===== src/rtl/noise_pkg.sv =====
// ============================================================================
// Module      : noise_pkg
// Description : Shared widths, threshold default and state encoding for the
//               impulse-noise marker.
// Revision    : 1.0 - initial release
// ============================================================================
`default_nettype none

package noise_pkg;

    localparam int DW_DEF     = 7;
    localparam int THRESH_DEF = 32;
    localparam int FLAG_BIT   = DW_DEF;

    typedef enum logic [0:0] {
        ST_EMPTY = 1'b0,
        ST_HELD  = 1'b1
    } state_t;

endpackage

`default_nettype wire


===== src/rtl/noise_marker_if.sv =====
// ============================================================================
// Module      : noise_marker_if
// Description : Sample-in / tagged-byte-out stream bundle for noise_marker.
// Revision    : 1.0 - initial release
// ============================================================================
`default_nettype none

interface noise_marker_if #(
    parameter int DW = 7
);
    logic          in_valid;
    logic [DW-1:0] in_data;
    logic          flush;
    logic          out_valid;
    logic [DW:0]   out_data;

    modport master (
        output in_valid,
        output in_data,
        output flush,
        input  out_valid,
        input  out_data
    );

    modport slave (
        input  in_valid,
        input  in_data,
        input  flush,
        output out_valid,
        output out_data
    );
endinterface

`default_nettype wire


===== src/rtl/noise_marker_abs_diff.sv =====
// ============================================================================
// Module      : abs_diff
// Description : Combinational |a-b| with sign of (a-b), unsigned operands.
// Revision    : 1.0 - initial release
// ============================================================================
`default_nettype none

module abs_diff #(
    parameter int DW = 7
) (
    input  wire logic [DW-1:0] a,
    input  wire logic [DW-1:0] b,
    output logic      [DW:0]   mag,
    output logic               neg
);
    logic signed [DW:0] w_diff;

    // One extra bit holds the full signed range of a difference of two
    // zero-extended DW-bit values, so no saturation is ever needed.
    assign w_diff = $signed({1'b0, a}) - $signed({1'b0, b});
    assign neg    = w_diff[DW];
    assign mag    = w_diff[DW] ? $unsigned(-w_diff) : $unsigned(w_diff);
endmodule

`default_nettype wire


===== src/rtl/noise_marker.sv =====
// ============================================================================
// Module      : noise_marker
// Description : Buffers a prev/cur/next sample window and tags isolated
//               spikes as impulse noise in bit DW of the output byte.
// Revision    : 1.0 - initial release
// ============================================================================
`default_nettype none

module noise_marker
    import noise_pkg::*;
#(
    parameter int DW     = DW_DEF,
    parameter int THRESH = THRESH_DEF
) (
    input  wire logic      clk,
    input  wire logic      rstn,
    noise_marker_if.slave  bus
);
    localparam logic [DW:0] C_THRESH = THRESH[DW:0];

    state_t        state_q,     state_d;
    logic [DW-1:0] prev_q,      prev_d;
    logic [DW-1:0] cur_q,       cur_d;
    logic          out_valid_q, out_valid_d;
    logic [DW:0]   out_data_q,  out_data_d;

    logic [DW-1:0] w_next;
    logic [DW:0]   w_mag_p, w_mag_n;
    logic          w_neg_p, w_neg_n;
    logic          w_flag;

    // A flush has no successor, so comparing cur with itself forces flag=0.
    assign w_next = bus.in_valid ? bus.in_data : cur_q;

    abs_diff #(.DW(DW)) u_diff_prev (
        .a   (cur_q),
        .b   (prev_q),
        .mag (w_mag_p),
        .neg (w_neg_p)
    );

    abs_diff #(.DW(DW)) u_diff_next (
        .a   (cur_q),
        .b   (w_next),
        .mag (w_mag_n),
        .neg (w_neg_n)
    );

    assign w_flag = (w_mag_p > C_THRESH) && (w_mag_n > C_THRESH) &&
                    (w_neg_p == w_neg_n);

    always_comb begin
        state_d     = state_q;
        prev_d      = prev_q;
        cur_d       = cur_q;
        out_valid_d = 1'b0;
        out_data_d  = out_data_q;
        case (state_q)
            ST_EMPTY: begin
                if (bus.in_valid) begin
                    cur_d   = bus.in_data;
                    prev_d  = bus.in_data;
                    state_d = ST_HELD;
                end
            end
            ST_HELD: begin
                // in_valid takes priority; a simultaneous flush is dropped.
                if (bus.in_valid) begin
                    out_valid_d = 1'b1;
                    out_data_d  = {w_flag, cur_q};
                    prev_d      = cur_q;
                    cur_d       = bus.in_data;
                end else if (bus.flush) begin
                    out_valid_d = 1'b1;
                    out_data_d  = {w_flag, cur_q};
                    state_d     = ST_EMPTY;
                end
            end
            default: state_d = ST_EMPTY;
        endcase
    end

    always_ff @(posedge clk or negedge rstn) begin
        if (!rstn) begin
            state_q     <= ST_EMPTY;
            prev_q      <= '0;
            cur_q       <= '0;
            out_valid_q <= 1'b0;
            out_data_q  <= '0;
        end else begin
            state_q     <= state_d;
            prev_q      <= prev_d;
            cur_q       <= cur_d;
            out_valid_q <= out_valid_d;
            out_data_q  <= out_data_d;
        end
    end

    assign bus.out_valid = out_valid_q;
    assign bus.out_data  = out_data_q;
endmodule

`default_nettype wire

===== src/flat_wrapper.sv =====
// flat-port wrapper written by rule: the top's interface ports become plain ports
module noise_marker_flat import noise_pkg::*;
#(
    parameter int DW     = DW_DEF,
    parameter int THRESH = THRESH_DEF
)
  (clk, rstn, bus_in_valid, bus_in_data, bus_flush, bus_out_valid, bus_out_data);
  noise_marker_if #(.DW(DW)) bus_i ();
  input  wire logic clk;
  input  wire logic rstn;
  input wire logic [$bits(bus_i.in_valid)-1:0] bus_in_valid;
  input wire logic [$bits(bus_i.in_data)-1:0] bus_in_data;
  input wire logic [$bits(bus_i.flush)-1:0] bus_flush;
  output wire logic [$bits(bus_i.out_valid)-1:0] bus_out_valid;
  output wire logic [$bits(bus_i.out_data)-1:0] bus_out_data;
  assign bus_i.in_valid = bus_in_valid;
  assign bus_i.in_data = bus_in_data;
  assign bus_i.flush = bus_flush;
  assign bus_out_valid = bus_i.out_valid;
  assign bus_out_data = bus_i.out_data;
  noise_marker #(.DW(DW), .THRESH(THRESH)) u_core (.clk(clk), .rstn(rstn), .bus(bus_i));
endmodule

===== config.mk =====
export PLATFORM = asap7
export DESIGN_NAME = noise_marker_flat
export DESIGN_NICKNAME = d
export VERILOG_FILES = /design/src/rtl/noise_pkg.sv /design/src/rtl/noise_marker_if.sv /design/src/rtl/noise_marker_abs_diff.sv /design/src/rtl/noise_marker.sv /design/src/flat_wrapper.sv
export SDC_FILE = /design/constraint.sdc
export NUM_CORES = 1
export LEC_CHECK = 0
export BUFFER_PORTS_ARGS = -buffer_cell BUFx2_ASAP7_75t_R
export CORE_MARGIN = 1.2
export CORE_UTILIZATION = 28
export CORNER = BC
export CTS_CLUSTER_DIAMETER = 5
export DETAILED_ROUTE_END_ITERATION = 12
export SKIP_CTS_REPAIR_TIMING = 1
export SLEW_MARGIN = 20
export SYNTH_ARGS = -nofsm -noshare
export SYNTH_HDL_FRONTEND = slang
export SYNTH_SLANG_ARGS = --single-unit

===== constraint.sdc =====
# times in ps, capacitances in fF
create_clock -name clk -period 256 [get_ports clk]
set_clock_uncertainty 5 [all_clocks]
set_input_delay 51.2 -clock clk [delete_from_list [all_inputs] [get_ports clk]]
set_output_delay 51.2 -clock clk [all_outputs]
set_load 10 [all_outputs]

==> results_dict.tcl, run 1 <==
set metrics [dict create \
    initial_core_util 0.293 \
    cellPowerDensity_nw_per_um2 15400 \
    drt-initial-drc-count 42 \
    utilization 0.347 \
    min_period_over_period 0.956 \
    report.power.total_w 0.000490 \
    synth.avg_cell_area_um2 0.135 \
    setup_viol_count_final 0 \
    final_hold_viol_count 0 \
    overflow 0 \
    buffer_ports.inserted 19 \
    routed_wl_um 514 \
    crit_chain "BUFx6f -> INVx3 -> MAJx2 -> NAND2x1 -> OA21x2 -> FAx1 -> OA21x2 -> OA21x2 -> AO21x1 -> AO32x1" \
    placement.setup.worst_slack_ps 5.11 \
    synth-async-reset-ratio 1.00 \
    core-area_um2 91.9 \
    tritoncts "done" \
    ir_worst_vdd_uv 2770 \
    syn-instance-count 200 \
    top_level_ports 20 \
    critical-path-top-cell-by-count "OA21x2" \
    chipHeight_um 12.2 \
    die_width_um 12.2 \
    cts.htree.levels 1 \
    finalNetCount 260 \
    first_global_vias 1744 \
    rows 35 \
    maxCapViolations 0 \
    ys_top_cells_by_area "DFFASRHQNx1, OA21x2, NAND2x1" \
    n_antenna_cell 0 \
    topRoutingLayerUsed "M5" \
    ctsLongestPathBuffers 2 \
    timing.critical_path.from "u_core.cur_q[4]$_DFF_PN0_" \
    peak_fanout_along_the_critical_path 7 \
    first_pass_iters 3 \
    ys.flop_type "DFFASRHQNx1" \
    final_area_um2 31.9 \
    worst-endpoint-arrival_ps 267 \
    detailroute.wirelength.m3_um 254 \
    timing.reg2reg.worst_path_depth 10 \
    clock.fmax_mhz 4090 \
    worstHoldPathType "primary input to flop" \
    period_minus_slack_ps 245 \
    leakage_power_summed_over_all_cells_nw 16.4 \
    grt_first_pass_wirelength_um 833 \
    synth_common_cells "INVx1, DFFASRHQNx1, NAND2x1, OA21x2, OA211x2" \
    finalMaxSlewViolations 0 \
    numCtsBuffers 3 \
    synth_warnings 1 \
    capturing_element_of_the_worst_setup_path "u_core.bus.out_data[7]$_DFFE_PN0P_" \
    grt_max_degree 25 \
    design.die.area_um2 149 \
    synth.distinct_cells 36 \
    synth.yosys.seq_area_share 0.338 \
    yosys.area.top_type "DFFASRHQNx1" \
    timing.rr.start "u_core.cur_q[4]$_DFF_PN0_" \
    final_antenna_net_count 0 \
    place.gp.congestion 0.567 \
    timing.setup.tns_ps 0 \
    clock_tree.root_cell "BUFx2" \
    cp-end-kind "flop" \
    hpwl_um 400 \
    synth.top_cell.area_share 0.338 \
    netlist_area_um2 26.9 \
    relSlewSlack 0.747 \
    critical_path_data_required_time_ps 278 \
    vias_per_cell 6.04 \
    vias 1915 \
    grt_util_overall 0.0427 \
    synthToLayoutAreaGrowth_pct 18.3 \
    run_status "complete, no violations" \
    criticalPathCategory "flop to flop" \
    detailed_place.area_um2 31.5 \
    synth.ff_latch_count 24 \
    r2r-end "u_core.bus.out_data[7]$_DFFE_PN0P_" \
    tightestPinTransition_ps 81.0 \
    clock_pin_transition_on_the_worst_setup_and_hold_timing_paths_ps 32 \
    synth_most_common_cell "INVx1" \
    avgRoutedWirePerCell_um 1.62 \
    m4RoutedLength_um 23 \
    max_stage_delay_ps 52 \
    final_critical_path_setup_slack_ps 11.2 \
    wl_m2_um 211 \
    clock_sink_count 24 \
    setup.reg_to_reg.worst_slack_ps 11 \
    worstSetupStartpointType "flop" \
    drt_drc_violations_left 0 \
    rsz_0062_raised_after_global_routing "no" \
    clock_latency_ps 37 \
    worst_path_max_delay_cell "DFFASRHQNx1" \
    layout-drive-gt1-share 0.425 \
]
-- metrics by stage --
step           hold slack, ps  cells
2_1_floorplan            29.3    223
5_1_grt                  10.5    317
3_5_place_dp             36.6    313
6_report                 13.5    317
4_1_cts                  12.5    317
3_3_place_gp             36.3    313
-- flip-flops by register name (all words and copies together), names as in the netlist --
register	flops
u_core.prev_q	7
u_core.bus.out_valid	1
u_core.bus.out_data	8
u_core.cur_q	7
u_core.state_q	1
-- worst max-delay path: cells and delay by family, from the launching register on --
kind,cells,cell delay (ps)
compound gates,5,83
simple gates,1,8
fa+ha+maj,2,57
buf+inv,2,28
flops,1,52
-- cell type report --
cell class                 instances  area (um^2)
fill                             461         60.0
sequential                        24         9.10
tap                               70         2.04
inverter                          29         1.31
multi-input combinational        133         15.3
clock buffer                       4        0.394
timing repair buffer              33         2.73
tie                               24         1.05
-- worst min path at each step --
stage,start,to,slack [ps],cells past startpoint
floorplan,rstn,u_core.bus.out_data[0]$_DFFE_PN0P_,29,0
global placement,u_core.state_q$_DFF_PN0_,u_core.state_q$_DFF_PN0_,36,1
detailed placement,u_core.state_q$_DFF_PN0_,u_core.state_q$_DFF_PN0_,37,1
CTS,bus_flush,u_core.state_q$_DFF_PN0_,12,2
global route,bus_flush,u_core.state_q$_DFF_PN0_,11,2
finish,bus_flush,u_core.state_q$_DFF_PN0_,13,2
-- report_power, final --
group          leakage (nW)  switching, W  internal (W)
clock network         0.283     0.0000462     0.0000337
registers              2.90     0.0000152      0.000143
logic                  13.2      0.000133      0.000118
total                  16.4      0.000195      0.000295
-- kinds of logic (layout without fill, tap and decap cells) --
family / after synthesis / in the layout / synth area share
AOI/OAI and AO/OA: 69 / 69 / 0.304
and+or+nand+nor: 46 / 46 / 0.155
buffers and inverters: 42 / 66 / 0.0947
DFF: 24 / 24 / 0.338
xor gates and xnor gates: 15 / 15 / 0.0904
adders and majority gates: 3 / 3 / 0.0173
other: 1 / 24 / 0.00162
-- cell usage in the layout (no fill, tap or decap), types with 2 or more instances in the layout --
cell type / Yosys / routed
DFFASRHQNx1: 24 / 24
XNOR2x2: 6 / 6
AOI22x1: 3 / 3
AOI21x1: 4 / 4
MAJx2: 2 / 2
TIEHIx1: 1 / 24
INVx1: 28 / 27
AND2x2: 5 / 5
BUFx3: 0 / 12
OA31x2: 4 / 4
BUFx2: 8 / 22
OA21x2: 20 / 20
NAND2x1: 23 / 23
XNOR2x1: 2 / 2
AO21x1: 11 / 11
NOR2x1: 4 / 4
OR2x2: 3 / 3
OA211x2: 15 / 15
OR3x1: 5 / 5
OAI21x1: 5 / 5
AO32x1: 2 / 2
XOR2x2: 7 / 7
BUFx6f: 3 / 2
-- per-layer routing --
layer	vias to the layer above	GRT usage
M1	738	-
M2	1079	0.0957
M3	74	0.0852
M4	24	0.00878
M5	0	0.0181
M6	0	0
M7	-	0
Note: power is estimated with default switching activity, not from simulation.
==> inputs of run 2 (changes only) <==
--- a/config.mk
+++ b/config.mk
@@ -6,6 +6,7 @@
 export NUM_CORES = 1
 export LEC_CHECK = 0
 export BUFFER_PORTS_ARGS = -buffer_cell BUFx2_ASAP7_75t_R
+export CORE_ASPECT_RATIO = 0.9
 export CORE_MARGIN = 1.2
 export CORE_UTILIZATION = 28
 export CORNER = BC
==> run 2 against run 1 <==
Net effect: cell area decreased by 0.41%; combinational power hardly changed; non-clock buffer count increased by 1; clock power fell by 16%; maximum frequency is 0.27% lower; global-route usage up 0.24 points; final cell count shrank 0.95%; register-to-register slack barely moved; sequential cell count did not move; first-iteration DRC count shrank 21%.
==> results_dict.tcl, run 2 (synthesized netlist as in run 1, its figures left out) <==
set metrics [dict create \
    design.die.area_um2 149 \
    criticalPathCategory "flop to flop" \
    timing.rr.start "u_core.cur_q[4]$_DFF_PN0_" \
    rows 33 \
    worst-endpoint-arrival_ps 268 \
    m4RoutedLength_um 34 \
    cell_depth_of_the_worst_min_delay_path 2 \
    ir_worst_vdd_uv 4180 \
    peak_fanout_along_the_critical_path 7 \
    cts.htree.levels 1 \
    final-instance-count-excl-fill 314 \
    routed_wl_um 530 \
    first_global_vias 1762 \
    worstSetupStartpointType "flop" \
    finalMaxSlewViolations 0 \
    cp.depth 10 \
    die_width_um 12.7 \
    period_minus_slack_ps 245 \
    leakage_power_summed_over_all_cells_nw 16.3 \
    timing.critical_path.from "u_core.cur_q[4]$_DFF_PN0_" \
    sequentialPowerShare 0.330 \
    clock_power_share 0.141 \
    flip_flop_count_of_the_largest_register_after_layout 8 \
    run_status "complete, no violations" \
    drt_drc_violations_left 0 \
    placement.setup.worst_slack_ps 5.00 \
    cellPowerDensity_nw_per_um2 15100 \
    switching_share 0.414 \
    synthToLayoutAreaGrowth_pct 17.8 \
    avgRoutedWirePerCell_um 1.69 \
    n_antenna_cell 0 \
    layout-drive-gt1-share 0.427 \
    clock_sink_count 24 \
    wp_buf_inv 2 \
    clock.fmax_mhz 4070 \
    numCtsBuffers 3 \
    timing.reg2reg.worst_path_depth 10 \
    top_level_ports 20 \
    tritoncts "done" \
    power_frac_comb 0.529 \
    worstHoldPathType "primary input to flop" \
    maxCapViolations 0 \
    clock_latency_ps 39 \
    core-area_um2 91.4 \
    ctsLongestPathBuffers 2 \
    seqCellArea_um2 9.10 \
    p_sw_w 0.000198 \
    rsz_0062_raised_after_global_routing "no" \
    final_cell_mix "INVx1, DFFASRHQNx1, TIEHIx1, NAND2x1, BUFx2" \
    final_antenna_net_count 0 \
    relSlewSlack 0.745 \
    r2r-end "u_core.bus.out_data[7]$_DFFE_PN0P_" \
    overflow 0 \
    tightestPinTransition_ps 81.8 \
    finalNetCount 261 \
    utilization 0.347 \
    multi_input_area_um2 15.3 \
    chipHeight_um 11.7 \
    internal_power_w 0.000280 \
    critical-path-top-cell-by-count "OA21x2" \
    count_of_placed_standard_cells_including_taps 310 \
    wl_m2_um 235 \
    layout_commonest_cell "INVx1" \
    clock_tree.root_cell "BUFx2" \
    min_period_over_period 0.959 \
    first_pass_iters 3 \
    initial_core_util 0.295 \
    grt_util_overall 0.0451 \
    vias 1902 \
    worst_path_max_delay_cell "DFFASRHQNx1" \
    grt_max_degree 25 \
    critical_path_data_required_time_ps 279 \
    hpwl_um 408 \
    timing.setup.tns_ps 0 \
    clock_pin_transition_on_the_worst_setup_and_hold_timing_paths_ps 33 \
    final_hold_viol_count 0 \
    fillerInstances 444 \
    setup.reg_to_reg.worst_slack_ps 11 \
    cp_top_family "compound AO/OA/AOI/OAI gates" \
    drt-initial-drc-count 33 \
    cp-end-kind "flop" \
    grt_first_pass_wirelength_um 882 \
    setup_viol_count_final 0 \
    vias_per_cell 6.06 \
    timing.hold.worst.start "bus_flush" \
    final_critical_path_setup_slack_ps 10.6 \
    crit_chain "BUFx6f -> INVx3 -> MAJx2 -> NAND2x1 -> OA21x2 -> FAx1 -> OA21x2 -> OA21x2 -> AO21x1 -> AO32x1" \
    place.gp.congestion 0.528 \
    capturing_element_of_the_worst_setup_path "u_core.bus.out_data[7]$_DFFE_PN0P_" \
    buffer_ports.inserted 19 \
    max_stage_delay_ps 53 \
    detailroute.wirelength.m3_um 245 \
]
[run 2: changes by cell type in the layout (fill, tap and decap cells not counted), sizes merged]
cell / previous run / this run
INV: 29 / 30
[run 2: power by group through the flow]
stage / Combinational (W) / Sequential, W / Clock, W
2_1_floorplan: 0.000219 / 0.000157 / 0
3_3_place_gp: 0.000252 / 0.000162 / 0
3_5_place_dp: 0.000253 / 0.000162 / 0
4_1_cts: 0.000254 / 0.000158 / 0.0000696
5_1_grt: 0.000264 / 0.000160 / 0.0000722
6_report: 0.000253 / 0.000158 / 0.0000674
[run 2: how the worst min path moves through the flow]
| stage | slack (ps) | end |
|---|---|---|
| 3_5_place_dp | 39 | u_core.state_q$_DFF_PN0_ |
| 6_report | 12 | u_core.state_q$_DFF_PN0_ |
| 3_3_place_gp | 37 | u_core.state_q$_DFF_PN0_ |
| 2_1_floorplan | 29 | u_core.bus.out_data[0]$_DFFE_PN0P_ |
| 4_1_cts | 12 | u_core.state_q$_DFF_PN0_ |
| 5_1_grt | 11 | u_core.state_q$_DFF_PN0_ |
[run 2: per-layer routing]
metal | GRT usage | part of all wire
M4 | 0.0148 | 0.064
M6 | 0 | 0
M5 | 0.0111 | 0.026
M2 | 0.111 | 0.44
M3 | 0.0835 | 0.46
M7 | 0 | 0
[run 2: layout make-up]
| cell class | count | area share |
|---|---|---|
| inverters | 29 | 0.0413 |
| tie cells | 24 | 0.0331 |
| repair buffers | 34 | 0.0887 |
| clock buffers | 3 | 0.00689 |
| multi-input cells | 133 | 0.480 |
| well taps | 66 | 0.0606 |
| flip-flops and latches | 24 | 0.287 |
| clock inverters | 1 | 0.00230 |
[run 2: per-stage QoR]
stage / total power, W / hold WS, ps / instance area (um^2)
floorplan: 0.000376 / 29.3 / 28.1
global placement: 0.000414 / 36.9 / 31.4
detailed placement: 0.000415 / 38.8 / 31.4
CTS: 0.000481 / 11.8 / 31.7
global route: 0.000496 / 11.2 / 31.7
finish: 0.000478 / 12.5 / 31.7
==> inputs of run 3 (changes only) <==
--- a/config.mk
+++ b/config.mk
@@ -6,12 +6,14 @@
 export NUM_CORES = 1
 export LEC_CHECK = 0
 export BUFFER_PORTS_ARGS = -buffer_cell BUFx2_ASAP7_75t_R
+export CAP_MARGIN = 40
 export CORE_ASPECT_RATIO = 0.9
 export CORE_MARGIN = 1.2
 export CORE_UTILIZATION = 28
 export CORNER = BC
 export CTS_CLUSTER_DIAMETER = 5
 export DETAILED_ROUTE_END_ITERATION = 12
+export PLACE_DENSITY = 0.51
 export SKIP_CTS_REPAIR_TIMING = 1
 export SLEW_MARGIN = 20
 export SYNTH_ARGS = -nofsm -noshare
==> run 3 against run 2 <==
Net effect: cell area is essentially flat; core utilization about the same; final cell count grew 0.32%; die area is the same; clock-buffer cell count stayed put; first-iteration DRC count is 70% higher; critical path depth did not move; sequential share of layout area is essentially flat; clock power grew 1%; power is 0.23% higher; critical path type unchanged; largest cell class unchanged.
==> results_dict.tcl, run 3 (synthesized netlist as in run 1, its figures left out) <==
set metrics [dict create \
    critical_path_data_required_time_ps 279 \
    rows 33 \
    finalNetCount 262 \
    cellPowerDensity_nw_per_um2 15100 \
    clock_latency_ps 39 \
    final-instance-count-excl-fill 315 \
    finalMaxSlewViolations 0 \
    tightestPinTransition_ps 101 \
    min_to "u_core.state_q$_DFF_PN0_" \
    layout-drive-gt1-share 0.430 \
    layout_commonest_cell "INVx1" \
    buffer_ports.inserted 19 \
    clock_pin_transition_on_the_worst_setup_and_hold_timing_paths_ps 35 \
    timing.reg2reg.worst_path_depth 10 \
    first_pass_iters 2 \
    n_antenna_cell 0 \
    design.die.area_um2 149 \
    clock_sink_count 24 \
    top_level_ports 20 \
    cell_depth_of_the_worst_min_delay_path 2 \
    chipHeight_um 11.7 \
    final_critical_path_setup_slack_ps 8.10 \
    setup.reg_to_reg.worst_slack_ps 8 \
    placement.setup.worst_slack_ps 1.78 \
    hpwl_um 409 \
    core-area_um2 91.4 \
    period_minus_slack_ps 248 \
    peak_fanout_along_the_critical_path 6 \
    drt_drc_violations_left 0 \
    tritoncts "done" \
    vias 1915 \
    r2r-end "u_core.bus.out_data[7]$_DFFE_PN0P_" \
    count_of_placed_standard_cells_including_taps 310 \
    criticalPathCategory "flop to flop" \
    routed_wl_um 527 \
    leakage_power_summed_over_all_cells_nw 16.3 \
    maxCapViolations 0 \
    critical-path-top-cell-by-count "OA21x2" \
    initial_core_util 0.295 \
    timing.setup.tns_ps 0 \
    rsz_0062_raised_after_global_routing "no" \
    cts.htree.levels 1 \
    numCtsBuffers 3 \
    worst-endpoint-arrival_ps 271 \
    final_antenna_net_count 0 \
    overflow 0 \
    avgRoutedWirePerCell_um 1.67 \
    grt_max_degree 25 \
    worst_path_max_delay_cell "DFFASRHQNx1" \
    ctsLongestPathBuffers 2 \
    utilization 0.348 \
    timing.hold.worst.start "bus_flush" \
    setup_viol_count_final 0 \
    drt-initial-drc-count 56 \
    grt_util_overall 0.0442 \
    final_hold_viol_count 0 \
    max_stage_delay_ps 53 \
    run_status "complete, no violations" \
    crit_chain "BUFx3 -> INVx3 -> MAJx2 -> NAND2x1 -> OA21x2 -> FAx1 -> OA21x2 -> OA21x2 -> AO21x1 -> AO32x1" \
    synthToLayoutAreaGrowth_pct 17.9 \
    grt_first_pass_wirelength_um 844 \
    first_global_vias 1677 \
    timing.rr.start "u_core.cur_q[4]$_DFF_PN0_" \
    clock_tree.root_cell "BUFx2" \
    flip_flop_count_of_the_largest_register_after_layout 8 \
    final_cell_mix "INVx1, DFFASRHQNx1, TIEHIx1, NAND2x1, BUFx2" \
    ir_worst_vdd_uv 4440 \
    place.gp.congestion 0.560 \
    worstHoldPathType "primary input to flop" \
    vias_per_cell 6.08 \
    relSlewSlack 0.684 \
    die_width_um 12.7 \
    worstSetupStartpointType "flop" \
    cp-end-kind "flop" \
    clock.fmax_mhz 4030 \
    min_period_over_period 0.968 \
]
run 3: worst max path at each step:
stage / start / end / slack (ps)
floorplan: bus_in_valid / u_core.bus.out_data[7]$_DFFE_PN0P_ / 0.1
global route: u_core.cur_q[2]$_DFF_PN0_ / u_core.bus.out_data[7]$_DFFE_PN0P_ / 2
detailed placement: bus_in_data[3] / u_core.bus.out_data[7]$_DFFE_PN0P_ / 2
global placement: bus_in_data[4] / u_core.bus.out_data[7]$_DFFE_PN0P_ / 5
finish: u_core.cur_q[4]$_DFF_PN0_ / u_core.bus.out_data[7]$_DFFE_PN0P_ / 8
CTS: u_core.cur_q[3]$_DFF_PN0_ / u_core.bus.out_data[7]$_DFFE_PN0P_ / 7
run 3: critical path: cells and delay by family (launching register included):
family	cells	cell delay (ps)
adders and majority gates	2	60
AOI/OAI and AO/OA	5	84
buffers and inverters	2	27
DFF	1	53
and+or+nand+nor	1	8
run 3: through the flow:
stage | power [W] | cell area, um^2 | hold WS [ps]
finish | 0.000479 | 31.8 | 11.1
global route | 0.000498 | 31.8 | 8.22
CTS | 0.000482 | 31.7 | 10.2
detailed placement | 0.000415 | 31.4 | 35.3
global placement | 0.000415 | 31.4 | 34.5
floorplan | 0.000376 | 28.1 | 29.3
run 3: metal layers:
metal,wire length (um),part of all wire,track usage,vias up
M1,-,-,-,743
M2,250,0.47,0.113,1096
M3,242,0.46,0.0813,67
M4,25,0.047,0.0114,9
M5,9,0.017,0.00940,0
M6,0,0,0,0
M7,0,0,0,-
run 3: cell type report:
| type | count | area [um^2] |
|---|---|---|
| Clock inverter | 1 | 0.0729 |
| Tap cell | 66 | 1.92 |
| Inverter | 29 | 1.31 |
| Sequential cell | 24 | 9.10 |
| Fill cell | 466 | 59.6 |
| Clock buffer | 3 | 0.219 |
| Tie cell | 24 | 1.05 |
| Multi-Input combinational cell | 133 | 15.3 |
| Timing Repair Buffer | 35 | 2.84 |
run 3: report_power, final:
group / internal [W] / total [W] / switching, W / leakage, nW
Clock: 0.0000185 / 0.0000681 / 0.0000496 / 0.179
Sequential: 0.000143 / 0.000158 / 0.0000154 / 2.90
Combinational: 0.000119 / 0.000253 / 0.000134 / 13.2
Total: 0.000280 / 0.000479 / 0.000199 / 16.3
